$ cat src/rtl/serializer_arbiter.sv
// Round-robin arbiter that shares one serializer (start/busy/data handshake) among
// NUM_REQ byte producers, reporting per-requester grant and done pulses.
module serializer_arbiter #(
    parameter  int NUM_REQ    = 4,
    parameter  int DATA_WIDTH = 8,
    parameter  int START_WAIT = 4,
    localparam int OWNER_W    = $clog2(NUM_REQ)
) (
    input  logic                          i_clock,
    input  logic                          i_reset,
    input  logic [NUM_REQ-1:0]            i_req,
    input  logic [NUM_REQ*DATA_WIDTH-1:0] i_req_data,
    output logic [NUM_REQ-1:0]            o_grant,
    output logic [NUM_REQ-1:0]            o_done,
    output logic                          o_error,
    output logic                          o_ser_start,
    output logic [DATA_WIDTH-1:0]         o_ser_data,
    input  logic                          i_ser_busy,
    output logic                          o_active,
    output logic [OWNER_W-1:0]            o_owner
);

    localparam int CNT_W = $clog2(START_WAIT + 1);

    typedef enum logic [1:0] {
        S_IDLE  = 2'd0,
        S_START = 2'd1,
        S_WAITB = 2'd2,
        S_SHIFT = 2'd3
    } state_t;

    state_t                  r_state;
    state_t                  w_next_state;
    logic [OWNER_W-1:0]      r_rr;
    logic [OWNER_W-1:0]      r_owner;
    logic [DATA_WIDTH-1:0]   r_ser_data;
    logic [CNT_W-1:0]        r_wait_cnt;
    logic [OWNER_W:0]        w_pick;
    logic                    w_pick_valid;
    logic [OWNER_W-1:0]      w_pick_idx;
    logic                    w_wait_expired;

    // Returns {valid, index} of the first set request at or above ptr, wrapping.
    // Scanning from the far end lets the lowest offset overwrite the result last.
    function automatic logic [OWNER_W:0] rr_pick(input logic [NUM_REQ-1:0] req,
                                                 input logic [OWNER_W-1:0] ptr);
        logic [OWNER_W:0]   result;
        logic [OWNER_W-1:0] idx;
        int                 j;
        result = '0;
        for (int i = NUM_REQ - 1; i >= 0; i--) begin
            j = int'(ptr) + i;
            if (j >= NUM_REQ) begin
                j = j - NUM_REQ;
            end
            idx = OWNER_W'(j);
            if (req[idx]) begin
                result = {1'b1, idx};
            end
        end
        return result;
    endfunction

    assign w_pick         = rr_pick(i_req, r_rr);
    assign w_pick_valid   = w_pick[OWNER_W];
    assign w_pick_idx     = w_pick[OWNER_W-1:0];
    assign w_wait_expired = (r_wait_cnt == CNT_W'(START_WAIT));

    always_ff @(posedge i_clock or posedge i_reset) begin
        if (i_reset) begin
            r_state <= S_IDLE;
        end else begin
            r_state <= w_next_state;
        end
    end

    // Owner and byte are captured on the selection edge only, so later changes
    // to the requester's data never reach the serializer mid-transfer.
    always_ff @(posedge i_clock or posedge i_reset) begin
        if (i_reset) begin
            r_owner    <= '0;
            r_ser_data <= '0;
        end else if (r_state == S_IDLE && w_pick_valid) begin
            r_owner    <= w_pick_idx;
            r_ser_data <= i_req_data[w_pick_idx*DATA_WIDTH +: DATA_WIDTH];
        end
    end

    always_ff @(posedge i_clock or posedge i_reset) begin
        if (i_reset) begin
            r_rr <= '0;
        end else if (r_state == S_START) begin
            r_rr <= (r_owner == OWNER_W'(NUM_REQ - 1)) ? '0 : r_owner + 1'b1;
        end
    end

    always_ff @(posedge i_clock or posedge i_reset) begin
        if (i_reset) begin
            r_wait_cnt <= '0;
        end else if (r_state == S_START) begin
            r_wait_cnt <= '0;
        end else if (r_state == S_WAITB && !i_ser_busy && !w_wait_expired) begin
            r_wait_cnt <= r_wait_cnt + 1'b1;
        end
    end

    always_comb begin
        w_next_state = r_state;
        case (r_state)
            S_IDLE: begin
                if (w_pick_valid) begin
                    w_next_state = S_START;
                end
            end
            S_START: begin
                w_next_state = S_WAITB;
            end
            S_WAITB: begin
                if (i_ser_busy) begin
                    w_next_state = S_SHIFT;
                end else if (w_wait_expired) begin
                    w_next_state = S_IDLE;
                end
            end
            S_SHIFT: begin
                if (!i_ser_busy) begin
                    w_next_state = S_IDLE;
                end
            end
            default: begin
                w_next_state = S_IDLE;
            end
        endcase
    end

    always_comb begin
        o_grant     = '0;
        o_done      = '0;
        o_error     = 1'b0;
        o_ser_start = 1'b0;
        o_active    = (r_state != S_IDLE);
        case (r_state)
            S_START: begin
                o_ser_start      = 1'b1;
                o_grant[r_owner] = 1'b1;
            end
            S_WAITB: begin
                o_error = !i_ser_busy && w_wait_expired;
            end
            S_SHIFT: begin
                o_done[r_owner] = !i_ser_busy;
            end
            default: begin
            end
        endcase
    end

    assign o_ser_data = r_ser_data;
    assign o_owner    = r_owner;

`ifndef SYNTHESIS
    a_pulse_excl: assert property (@(posedge i_clock) disable iff (i_reset)
        $onehot0({|o_grant, |o_done, o_error}));
    a_grant_onehot: assert property (@(posedge i_clock) disable iff (i_reset)
        $onehot0(o_grant));
    a_done_onehot: assert property (@(posedge i_clock) disable iff (i_reset)
        $onehot0(o_done));
    a_owner_hold: assert property (@(posedge i_clock) disable iff (i_reset)
        (r_state == S_IDLE && !w_pick_valid) |=> $stable(o_owner));
`endif

endmodule

$ cat config.mk
export PLATFORM = ihp-sg13g2
export DESIGN_NAME = serializer_arbiter
export DESIGN_NICKNAME = d
export VERILOG_FILES = /design/src/rtl/serializer_arbiter.sv
export SDC_FILE = /design/constraint.sdc
export NUM_CORES = 1
export LEC_CHECK = 0
export BUFFER_PORTS_ARGS = -buffer_cell sg13g2_buf_2
export CAP_MARGIN = 20
export CELL_PAD_IN_SITES_DETAIL_PLACEMENT = 1
export CELL_PAD_IN_SITES_GLOBAL_PLACEMENT = 2
export CORE_MARGIN = 30
export CORE_UTILIZATION = 32
export CTS_CLUSTER_DIAMETER = 30
export DETAILED_ROUTE_END_ITERATION = 10
export PLACE_DENSITY = 0.91
export SYNTH_ARGS = -nofsm -noshare
export SYNTH_HDL_FRONTEND = slang
export SYNTH_SLANG_ARGS = --single-unit
$ cat constraint.sdc
create_clock -name i_clock -period 1.9 [get_ports i_clock]
set_input_delay 0.38 -clock i_clock [delete_from_list [all_inputs] [get_ports i_clock]]
set_output_delay 0.38 -clock i_clock [all_outputs]
set_load 0.03 [all_outputs]
==> metrics.txt, run 1 <==
run status finished clean; final WL 6.75 mm; CP startpoint kind register; Max Fclk 666 MHz; cts bufs inserted 5; Worst Path Required 1.52 ns; Power Dens Cells 636 nW/um^2; Simple-Gate Fraction of Synth Area 32.7%; die area 21500 um^2; Post-Syn Nets 204; Setup WS pre-CTS 0.353 ns; clock-pin slew on the worst setup and hold paths 0.04 ns; Well Taps 0; Seq/Total Area, Yosys 34.8%; overall die width 146 um; min-delay worst type reg -> reg; I/O Pins 60; most common flop cell mapped by yosys dfrbpq_1; RSZ-0062 raised after global routing no; cell taking the most area after synthesis dfrbpq_1; Critical Path AT 1.12 ns; Hold Buf Count CTS 0; Setup CP Type reg -> out; final antenna-violating net count 0; syn avg cell area 14.5 um^2; area share of xor/xnor cells in the synthesized design 0%; GRT Overall Usage 4.20%; Area contributors post-synth dfrbpq_1, o21ai_1, buf_8, nand3_1, a221oi_1; grt ovf 0; setup TNS 0 ns; vias after detailed routing 1385; Core ar. 7150 um^2; CTS tree built; Die Span Y 146 um; crit-path max FO 8; slew at the pin closest to its max-slew limit 0.360 ns; WL per Instance 28.6 um; yosys warns 1; maximum vdd drop 0.00554 V; Synth Instances 165; postcts setup bufs 0; Post-CTS Resized 0; flops & latches, synth 17; Hold Crit Depth 1; port bufs 59; final setup margin 0.399 ns; max cap viols 0; CP Capture Type output pin; relative slew slack 85.7%; initial antenna violation count 0; largest net degree at the start of global routing 9; Iter 0 DRT Violations 68; vias in the first global route 1462; Routability Congestion 0.517; main combinational cell family by area after synthesis simple AND/OR/NAND/NOR gates; # clock sinks 17; multiplexer share of the synthesized area 0%; Period Utilization, post-route 79.0%; count leader, synth o21ai_1; Cell variety after synth 26; DPL Wire Length 5.74 mm; first-pass GRT wire length 10.0 mm; clk buf depth 2; area share of the largest cell type after synthesis 34.8%; Final Hold Fails 0; share of cells above drive strength 1 28.0%; compound-cell area share of the yosys netlist 20.8%; Final nets 274; number of H-tree levels 2; fill count 578; Max Slew Vio Count 0; Root Buffer buf_4; drt first pass iters 4; DRC viols 0; post-layout min period 1.50 ns; worst clock skew 0.00240 ns; diode count 0; Final setup viols 0; Synth Cell Area 2390 um^2; detail-routed via count per cell 5.87; P_leak 250 nW; r2r worst-path depth 7; Final Total Pwr 1.84 mW; pins over their fanout limit 0; Layout area overhead 20.6%; Rows 22; Starting Density 33.5%; Post-synth top cells o21ai_1, nand3_1, dfrbpq_1; clock latency on the worst-skew pair 0.18 ns
==> metrics by stage <==
| stage | utilization (%) | std cells | instance area, um^2 | hold WS, ns |
|---|---|---|---|---|
| after floorplan | - | 165 | 2390 | 0.288 |
| after global placement | 39.2 | 228 | 2800 | 0.304 |
| after detailed placement | 39.2 | 228 | 2800 | 0.306 |
| after CTS | 40.4 | 236 | 2890 | 0.316 |
| after global routing | 40.4 | 236 | 2890 | 0.322 |
| final | 40.4 | 236 | 2890 | 0.310 |
==> layout make-up <==
class | instances | area (um^2) | area share, %
Clock buffer | 5 | 72.6 | 2.51
Clock inverter | 3 | 16.3 | 0.566
Inverter | 5 | 27.2 | 0.943
Multi-Input combinational cell | 130 | 1280 | 44.3
Sequential cell | 17 | 833 | 28.8
Timing Repair Buffer | 76 | 659 | 22.8
==> sequential cells by signal, summed over array words and instances, names as in the netlist <==
signal	count
r_rr	2
r_wait_cnt	3
o_owner	2
o_ser_data	8
r_state	2
==> where the power goes <==
group          total [mW]  internal, mW  switching (mW)
combinational       0.845         0.334           0.511
clock               0.185         0.101          0.0831
sequential          0.806         0.711          0.0942
total                1.84          1.15           0.688
==> worst paths after layout <==
path                       slack (ns)                        end                   start
max in group asynchronous        1.12        r_rr[1]$_DFFE_PP0P_                 i_reset
min reg2reg                      0.31  r_wait_cnt[1]$_DFFE_PP0P_  r_state[0]$_DFFE_PP0P_
min in group asynchronous        0.53  o_ser_data[5]$_DFFE_PP0P_                 i_reset
min                              0.31  r_wait_cnt[1]$_DFFE_PP0P_  r_state[0]$_DFFE_PP0P_
max                              0.40                 o_grant[0]  r_state[1]$_DFFE_PP0P_
max reg2reg                      0.57  o_ser_data[0]$_DFFE_PP0P_     r_rr[0]$_DFFE_PP0P_
==> per-layer routing <==
layer   vias to the layer above  GRT usage [%]  routed length (um)
Metal5                        -              0                   0
Metal4                        0              0                  18
Metal3                        8           6.15                2690
Metal2                      625           11.2                4040
Metal1                      752              -                   -
==> cells in the final DEF, fill, tap and decap left out <==
cell,count
nor2b_1,2
or4_1,1
nor2b_2,1
nand2_1,9
nand4_1,2
dfrbpq_1,17
nor2_1,11
or3_1,9
buf_1,17
and4_1,1
or2_1,5
a221oi_1,8
o21ai_1,23
inv_1,8
a22oi_1,2
nor4_2,1
nand3_1,18
and2_1,9
buf_4,5
nand3b_1,2
a21o_1,4
nor3_1,5
nand2b_1,4
a21oi_1,11
buf_2,59
nor4_1,2
==> cell families after synthesis <==
family                 Yosys count
buffers and inverters           18
flip-flops                      17
AND/OR/NAND/NOR                 82
AO/OA/AOI/OAI                   48
==> worst max-delay path: stages (launching register included) <==
cell,delay [ns]
dfrbpq_1,0.23
inv_1,0.15
nand2_1,0.15
buf_1,0.16
nor3_1,0.10
buf_2,0.15
(Power assumes the default switching activity.)
==> run 2: changes to the inputs <==
- CORE_UTILIZATION: 32 -> 27
- PLACE_DENSITY: 0.91 -> 0.82
- clock period: 1.9 -> 1.3 ns (I/O delays scaled with it)
==> metrics.txt, run 2 (synthesis gave the netlist of run 1 again) <==
run status finished clean; initial antenna violation count 0 (unchanged); relative slew slack 91.0% (+5.3 points); CTS tree built; max reg flops 8 (unchanged); Final Total Pwr 2.82 mW (+54%); fill count 655 (+13%); overall die width 154 um (+5.2%); Critical Path AT 0.94 ns (-0.18 ns); final antenna-violating net count 0 (unchanged); Final setup viols 0 (unchanged); pins over their fanout limit 0 (unchanged); r2r worst-path depth 7 (unchanged); Core ar. 8490 um^2 (+19%); cts bufs inserted 5 (unchanged); GRT Overall Usage 4.19% (-0.013 points); FF-to-FF Start r_rr[0]$_DFFE_PP0P_; drt first pass iters 4 (unchanged); Die Span Y 154 um (+5.2%); port bufs 59 (unchanged); Max Slew Vio Count 0 (unchanged); final WL 7.43 mm (+10%); vias after detailed routing 1442 (+4.1%); Power Dens Cells 941 nW/um^2 (+48%); most frequent cells in the layout buf_2, o21ai_1, nand3_1; detail-routed via count per cell 5.98 (+2.0%); end point of the critical path o_done[2]; vias in the first global route 1542 (+5.5%); post-layout min period 1.20 ns; max cap viols 0 (unchanged); setup TNS 0 ns (unchanged); P_leak 334 nW (+33%); Root Buffer buf_4; maximum vdd drop 0.00472 V (-15%); I/O Pins 60 (unchanged); Worst Hold Slack 0.330 ns (+0.0205 ns); reg2reg end o_ser_data[2]$_DFFE_PP0P_; Iter 0 DRT Violations 74 (+8.8%); CP max-delay cell dfrbpq_1; Crit path top cell by count buf_2; DPL Wire Length 6.18 mm (+7.7%); slew at the pin closest to its max-slew limit 0.226 ns (-0.134 ns); CP startpoint kind register; Worst Path Required 1.04 ns (-0.48 ns); first-pass GRT wire length 10.9 mm (+8.2%); clock-pin slew on the worst setup and hold paths 0.04 ns (about the same); final setup margin 0.105 ns (-0.294 ns); number of H-tree levels 2 (unchanged); largest net degree at the start of global routing 9 (unchanged); RSZ-0062 raised after global routing no; share of cells above drive strength 1 31.5% (+3.6 points); R2R Setup Slk 0.13 ns (-0.44 ns); Starting Density 28.2% (-5.3 points); min-delay worst type in -> reg; grt ovf 0 (unchanged); Buf/Inv on CP 3 (unchanged); most common cell after layout, fill and taps aside buf_2; CP top delay family buffers and inverters; Max Fclk 837 MHz; Setup WS pre-CTS 0.0184 ns (-0.335 ns); Period Utilization, post-route 91.9%; Rows 24 (+9.1%); # clock sinks 17 (unchanged); Crit path depth 5 (unchanged); Well Taps 0 (unchanged); Layout area overhead 25.4%; CP startpoint r_state[1]$_DFFE_PP0P_; final core utilization 35.3% (-5.1 points); Final Hold Fails 0 (unchanged); clock latency on the worst-skew pair 0.18 ns (about the same); Routability Congestion 0.526 (+1.7%); DRC viols 0 (unchanged); worst clock skew 0.00226 ns (-0.000137 ns); Setup CP Type reg -> out; Critical Path, Cell by Cell buf_2 -> nand3b_1 -> buf_1 -> nor2_1 -> buf_2; clk buf depth 2 (unchanged); Critical Path Max Stage Delay 0.22 ns (about the same); Hold Buf Count CTS 0 (unchanged); Final nets 279 (+1.8%); crit-path max FO 5 (-3); diode count 0 (unchanged); CP Capture Type output pin; WL per Instance 30.8 um (+7.9%); die area 23800 um^2 (+11%)
## run 2: cell count changes in the layout (fill, tap and decap cells not counted)
cell,delta
buf_2,+5
nand2_1,-1
buf_1,-4
nand2_2,+1
buf_8,+4
## run 2: how the worst min path moves through the flow
stage | start | end | slack [ns] | cells after the start
final | i_ser_busy | r_state[0]$_DFFE_PP0P_ | 0.33 | 2
after global routing | i_ser_busy | r_state[0]$_DFFE_PP0P_ | 0.32 | 2
after CTS | i_ser_busy | r_state[0]$_DFFE_PP0P_ | 0.32 | 2
after detailed placement | r_wait_cnt[2]$_DFFE_PP0P_ | r_wait_cnt[2]$_DFFE_PP0P_ | 0.33 | 2
after global placement | r_wait_cnt[2]$_DFFE_PP0P_ | r_wait_cnt[2]$_DFFE_PP0P_ | 0.31 | 2
after floorplan | r_wait_cnt[2]$_DFFE_PP0P_ | r_wait_cnt[2]$_DFFE_PP0P_ | 0.29 | 2
## run 2: metrics by stage
stage / cell area [um^2] / std cells
after global placement: 2900 / 232
after floorplan: 2390 / 165
final: 3000 / 241
after global routing: 3000 / 241
after detailed placement: 2900 / 232
after CTS: 2990 / 240
## run 2: what timing repair did
item,in CTS,in global routing
setup buffers,0,1
resized for setup,0,2
setup endpoints to repair,0,3
hold endpoints to repair,0,0
## run 2: power by group
part           internal, mW  total, mW  switching, mW
registers              1.04       1.17          0.134
logic                 0.578       1.37          0.792
clock network         0.148      0.279          0.131
## run 2: worst reg2reg max path, stage by stage (launching register included)
cell	delay (ns)
dfrbpq_1	0.24
nand2b_1	0.11
nand4_1	0.14
buf_1	0.16
buf_1	0.13
nand3_1	0.06
a21oi_1	0.07
or3_1	0.15
## run 2: routing by layer
layer	vias to the layer above	wire length (um)	track usage, %
Metal2	652	4030	10.7
Metal1	764	-	-
Metal4	0	211	0
Metal3	26	3190	6.51
Metal5	-	0	0
## run 2: cell type report
cell class | instances | area, um^2 | area share [%]
Inverter | 5 | 27.2 | 0.907
Multi-Input combinational cell | 130 | 1280 | 42.7
Clock buffer | 5 | 72.6 | 2.42
Timing Repair Buffer | 81 | 769 | 25.6
Clock inverter | 3 | 16.3 | 0.544
Sequential cell | 17 | 833 | 27.8
==> run 3: changes to the inputs <==
- ABC_AREA: unset -> 1
- CORE_UTILIZATION: 27 -> 26
==> metrics.txt, run 3 <==
worst clock skew 0.00522 ns (+0.00295 ns); number of H-tree levels 2 (unchanged); Core ar. 9620 um^2 (+13%); I/O Pins 60 (unchanged); GRT Overall Usage 3.94% (-0.25 points); Setup CP Type reg -> reg; worst hold start i_ser_busy; maximum vdd drop 0.00893 V (+89%); most common cell after layout, fill and taps aside buf_2; area share of the largest cell type after synthesis 32.9% (-1.9 points); Seq/Total Area, Yosys 32.9% (-1.9 points); Root Buffer buf_4; P_int 2.44 mW (+38%); vias after detailed routing 1533 (+6.3%); Final Hold Fails 0 (unchanged); final WL 7.30 mm (-1.7%); pins over their fanout limit 0 (unchanged); switching power 1.72 mW (+62%); clock latency on the worst-skew pair 0.19 ns (about the same); count leader, synth nand2_1; min-delay worst type in -> reg; Max Fclk 754 MHz (-9.9%); DRC viols 0 (unchanged); final setup margin -0.0261 ns (-0.131 ns); cts bufs inserted 5 (unchanged); first-pass GRT wire length 11.3 mm (+4.2%); Non-Filler Instances 308 (+28%); crit-path max FO 8 (+3); most frequent cells in the layout buf_2, nand2_1, inv_1, nand3_1, buf_1; Post-synth top cells nand2_1, nand3_1, inv_1; run status complete, but fails checks; Metal2 Usage GRT 8.87% (-1.8 points); most common flop cell mapped by yosys dfrbpq_1; WL per Instance 23.7 um (-23%); relative slew slack 90.2% (-0.83 points); FF-to-FF Start r_rr[0]$_DFFE_PP0P_; syn avg cell area 12.1 um^2 (-17%); yosys warns 1 (unchanged); CP startpoint kind register; Power Dens Cells 1200 nW/um^2 (+28%); multi-input combinational cell area 1380 um^2 (+7.8%); Final nets 346 (+24%); RSZ-0062 raised after global routing yes; CTS tree built; WHS Endpoint r_state[0]$_DFFE_PP0P_; DPL Wire Length 6.33 mm (+2.3%); Seq pwr share 28.4% (-13 points); max cap viols 0 (unchanged); grt ovf 0 (unchanged); Rows 26 (+8.3%); reg2reg end o_ser_data[1]$_DFFE_PP0P_; fill count 773 (+18%); largest net degree at the start of global routing 9 (unchanged); R2R Setup Slk -0.03 ns (-0.16 ns); Combinational Power Share 64.7% (+16 points); # clock sinks 17 (unchanged); drt first pass iters 2 (-2); die area 25200 um^2 (+5.9%); Hold Buf Count CTS 0 (unchanged); vias in the first global route 1803 (+17%); Die Span Y 159 um (+2.9%); Layout area overhead 36.4%; Final setup viols 8 (+8); detail-routed via count per cell 4.98 (-17%); clock share of power 6.8% (-3.1 points); Routability Congestion 0.542 (+2.9%); max reg flops 8 (unchanged); cell taking the most area after synthesis dfrbpq_1; GR peak layer Metal2; register area 835 um^2 (+0.22%); Cell variety after synth 27 (+3.8%); Period Utilization, post-route 102% (+10 points); Well Taps 0 (unchanged); Iter 0 DRT Violations 42 (-43%); Max Slew Vio Count 0 (unchanged); post-placement cell count 296 (+28%); Synth Cell Area 2530 um^2 (+5.7%); Hold Crit Depth 2 (unchanged); P_leak 372 nW (+11%); Worst Path Required 1.37 ns (+0.33 ns); Setup WS pre-CTS -0.0847 ns (-0.103 ns); Starting Density 26.3% (-1.9 points); clock-pin slew on the worst setup and hold paths 0.04 ns (about the same); Area contributors post-synth dfrbpq_1, nand2_1, nand3_1, inv_1, nand2b_2; clk buf depth 2 (unchanged); slew at the pin closest to its max-slew limit 0.247 ns (+0.0209 ns); port bufs 59 (unchanged); share of cells above drive strength 1 37.0% (+5.5 points); overall die width 159 um (+2.9%); r2r worst-path depth 11 (+4); Synth Instances 209 (+27%); failing checks negative setup slack; Global Route Metal4 Usage 0% (unchanged); switching share of power 41.3% (+3.9 points); diode count 0 (unchanged); initial antenna violation count 0 (unchanged); Metal3 Track Usage GR 7.05% (+0.54 points); final antenna-violating net count 0 (unchanged); Worst Hold Slack 0.272 ns (-0.0577 ns); CP Capture Type register; Critical Path AT 1.40 ns (+0.46 ns); Post-Syn Nets 248 (+22%); final core utilization 35.8% (+0.50 points); flops & latches, synth 17 (unchanged); setup TNS -0.140 ns (-0.140 ns); post-layout min period 1.33 ns (+0.131 ns)
## run 3: cell count changes in the layout (fill, tap and decap cells not counted), moves of 8 or more
cell,previous run,this run
a21oi_1,11,3
nand2_1,8,45
nand2b_2,0,9
or3_1,9,0
o21ai_1,23,4
nand2_2,1,12
inv_1,8,34
a221oi_1,8,0
nand3_1,18,34
## run 3: critical path, stage by stage (launching register included)
cell      delay (ns)
dfrbpq_2        0.19
buf_8           0.09
xor2_1          0.13
buf_1           0.10
o21ai_1         0.11
nand3b_1        0.14
a21oi_2         0.13
buf_8           0.11
nand3_1         0.09
nand2_1         0.05
nand2_1         0.05
nand2_1         0.03
## run 3: logic make-up after synthesis
| kind of cell | share of synthesized area [%] |
|---|---|
| AND/OR/NAND/NOR | 49.1 |
| AO/OA/AOI/OAI | 4.02 |
| XOR/XNOR | 1.15 |
| buffers and inverters | 12.8 |
| flip-flops | 32.9 |
## run 3: worst max path at each step
stage | start | to | slack [ns] | depth (start not counted)
after CTS | r_rr[0]$_DFFE_PP0P_ | o_ser_data[1]$_DFFE_PP0P_ | -0.04 | 13
after global routing | r_rr[0]$_DFFE_PP0P_ | o_ser_data[1]$_DFFE_PP0P_ | -0.17 | 13
after floorplan | r_state[0]$_DFFE_PP0P_ | o_grant[3] | 0.04 | 4
after global placement | i_req[2] | o_ser_data[1]$_DFFE_PP0P_ | -0.04 | 14
after detailed placement | i_req[0] | o_ser_data[3]$_DFFE_PP0P_ | -0.08 | 14
final | r_rr[0]$_DFFE_PP0P_ | o_ser_data[1]$_DFFE_PP0P_ | -0.03 | 11
## run 3: area by class of cell
type / instances / share of cell area, %
clock buffers: 5 / 2.10
clock inverters: 3 / 0.473
inverters: 34 / 5.84
multi-input cells: 152 / 40.1
flip-flops and latches: 17 / 24.2
repair buffers: 97 / 27.3
## run 3: layer usage
| layer | share of wire (%) | routed length (um) | vias up |
|---|---|---|---|
| Metal2 | 51 | 3700 | 673 |
| Metal5 | 0 | 0 | - |
| Metal1 | - | - | 860 |
| Metal4 | 0 | 0 | 0 |
| Metal3 | 49 | 3610 | 0 |
## run 3: repair_timing
item,in CTS,in global routing
gates resized for setup,8,7
setup endpoints to repair,8,15
setup buffers,3,1
pin swaps,11,7
## run 3: per-stage QoR
stage / instance area, um^2 / total power, mW
after floorplan: 2530 / 2.87
after global placement: 3280 / 3.68
after detailed placement: 3280 / 3.74
after CTS: 3420 / 4.17
after global routing: 3450 / 4.51
final: 3450 / 4.16
## run 3: power by group through the flow
stage | registers, mW | clock network, mW | logic (mW)
floorplan | 1.30 | 0 | 1.57
global placement | 1.19 | 0 | 2.49
detailed placement | 1.19 | 0 | 2.56
CTS | 1.18 | 0.292 | 2.69
global route | 1.21 | 0.312 | 2.99
finish | 1.18 | 0.284 | 2.69
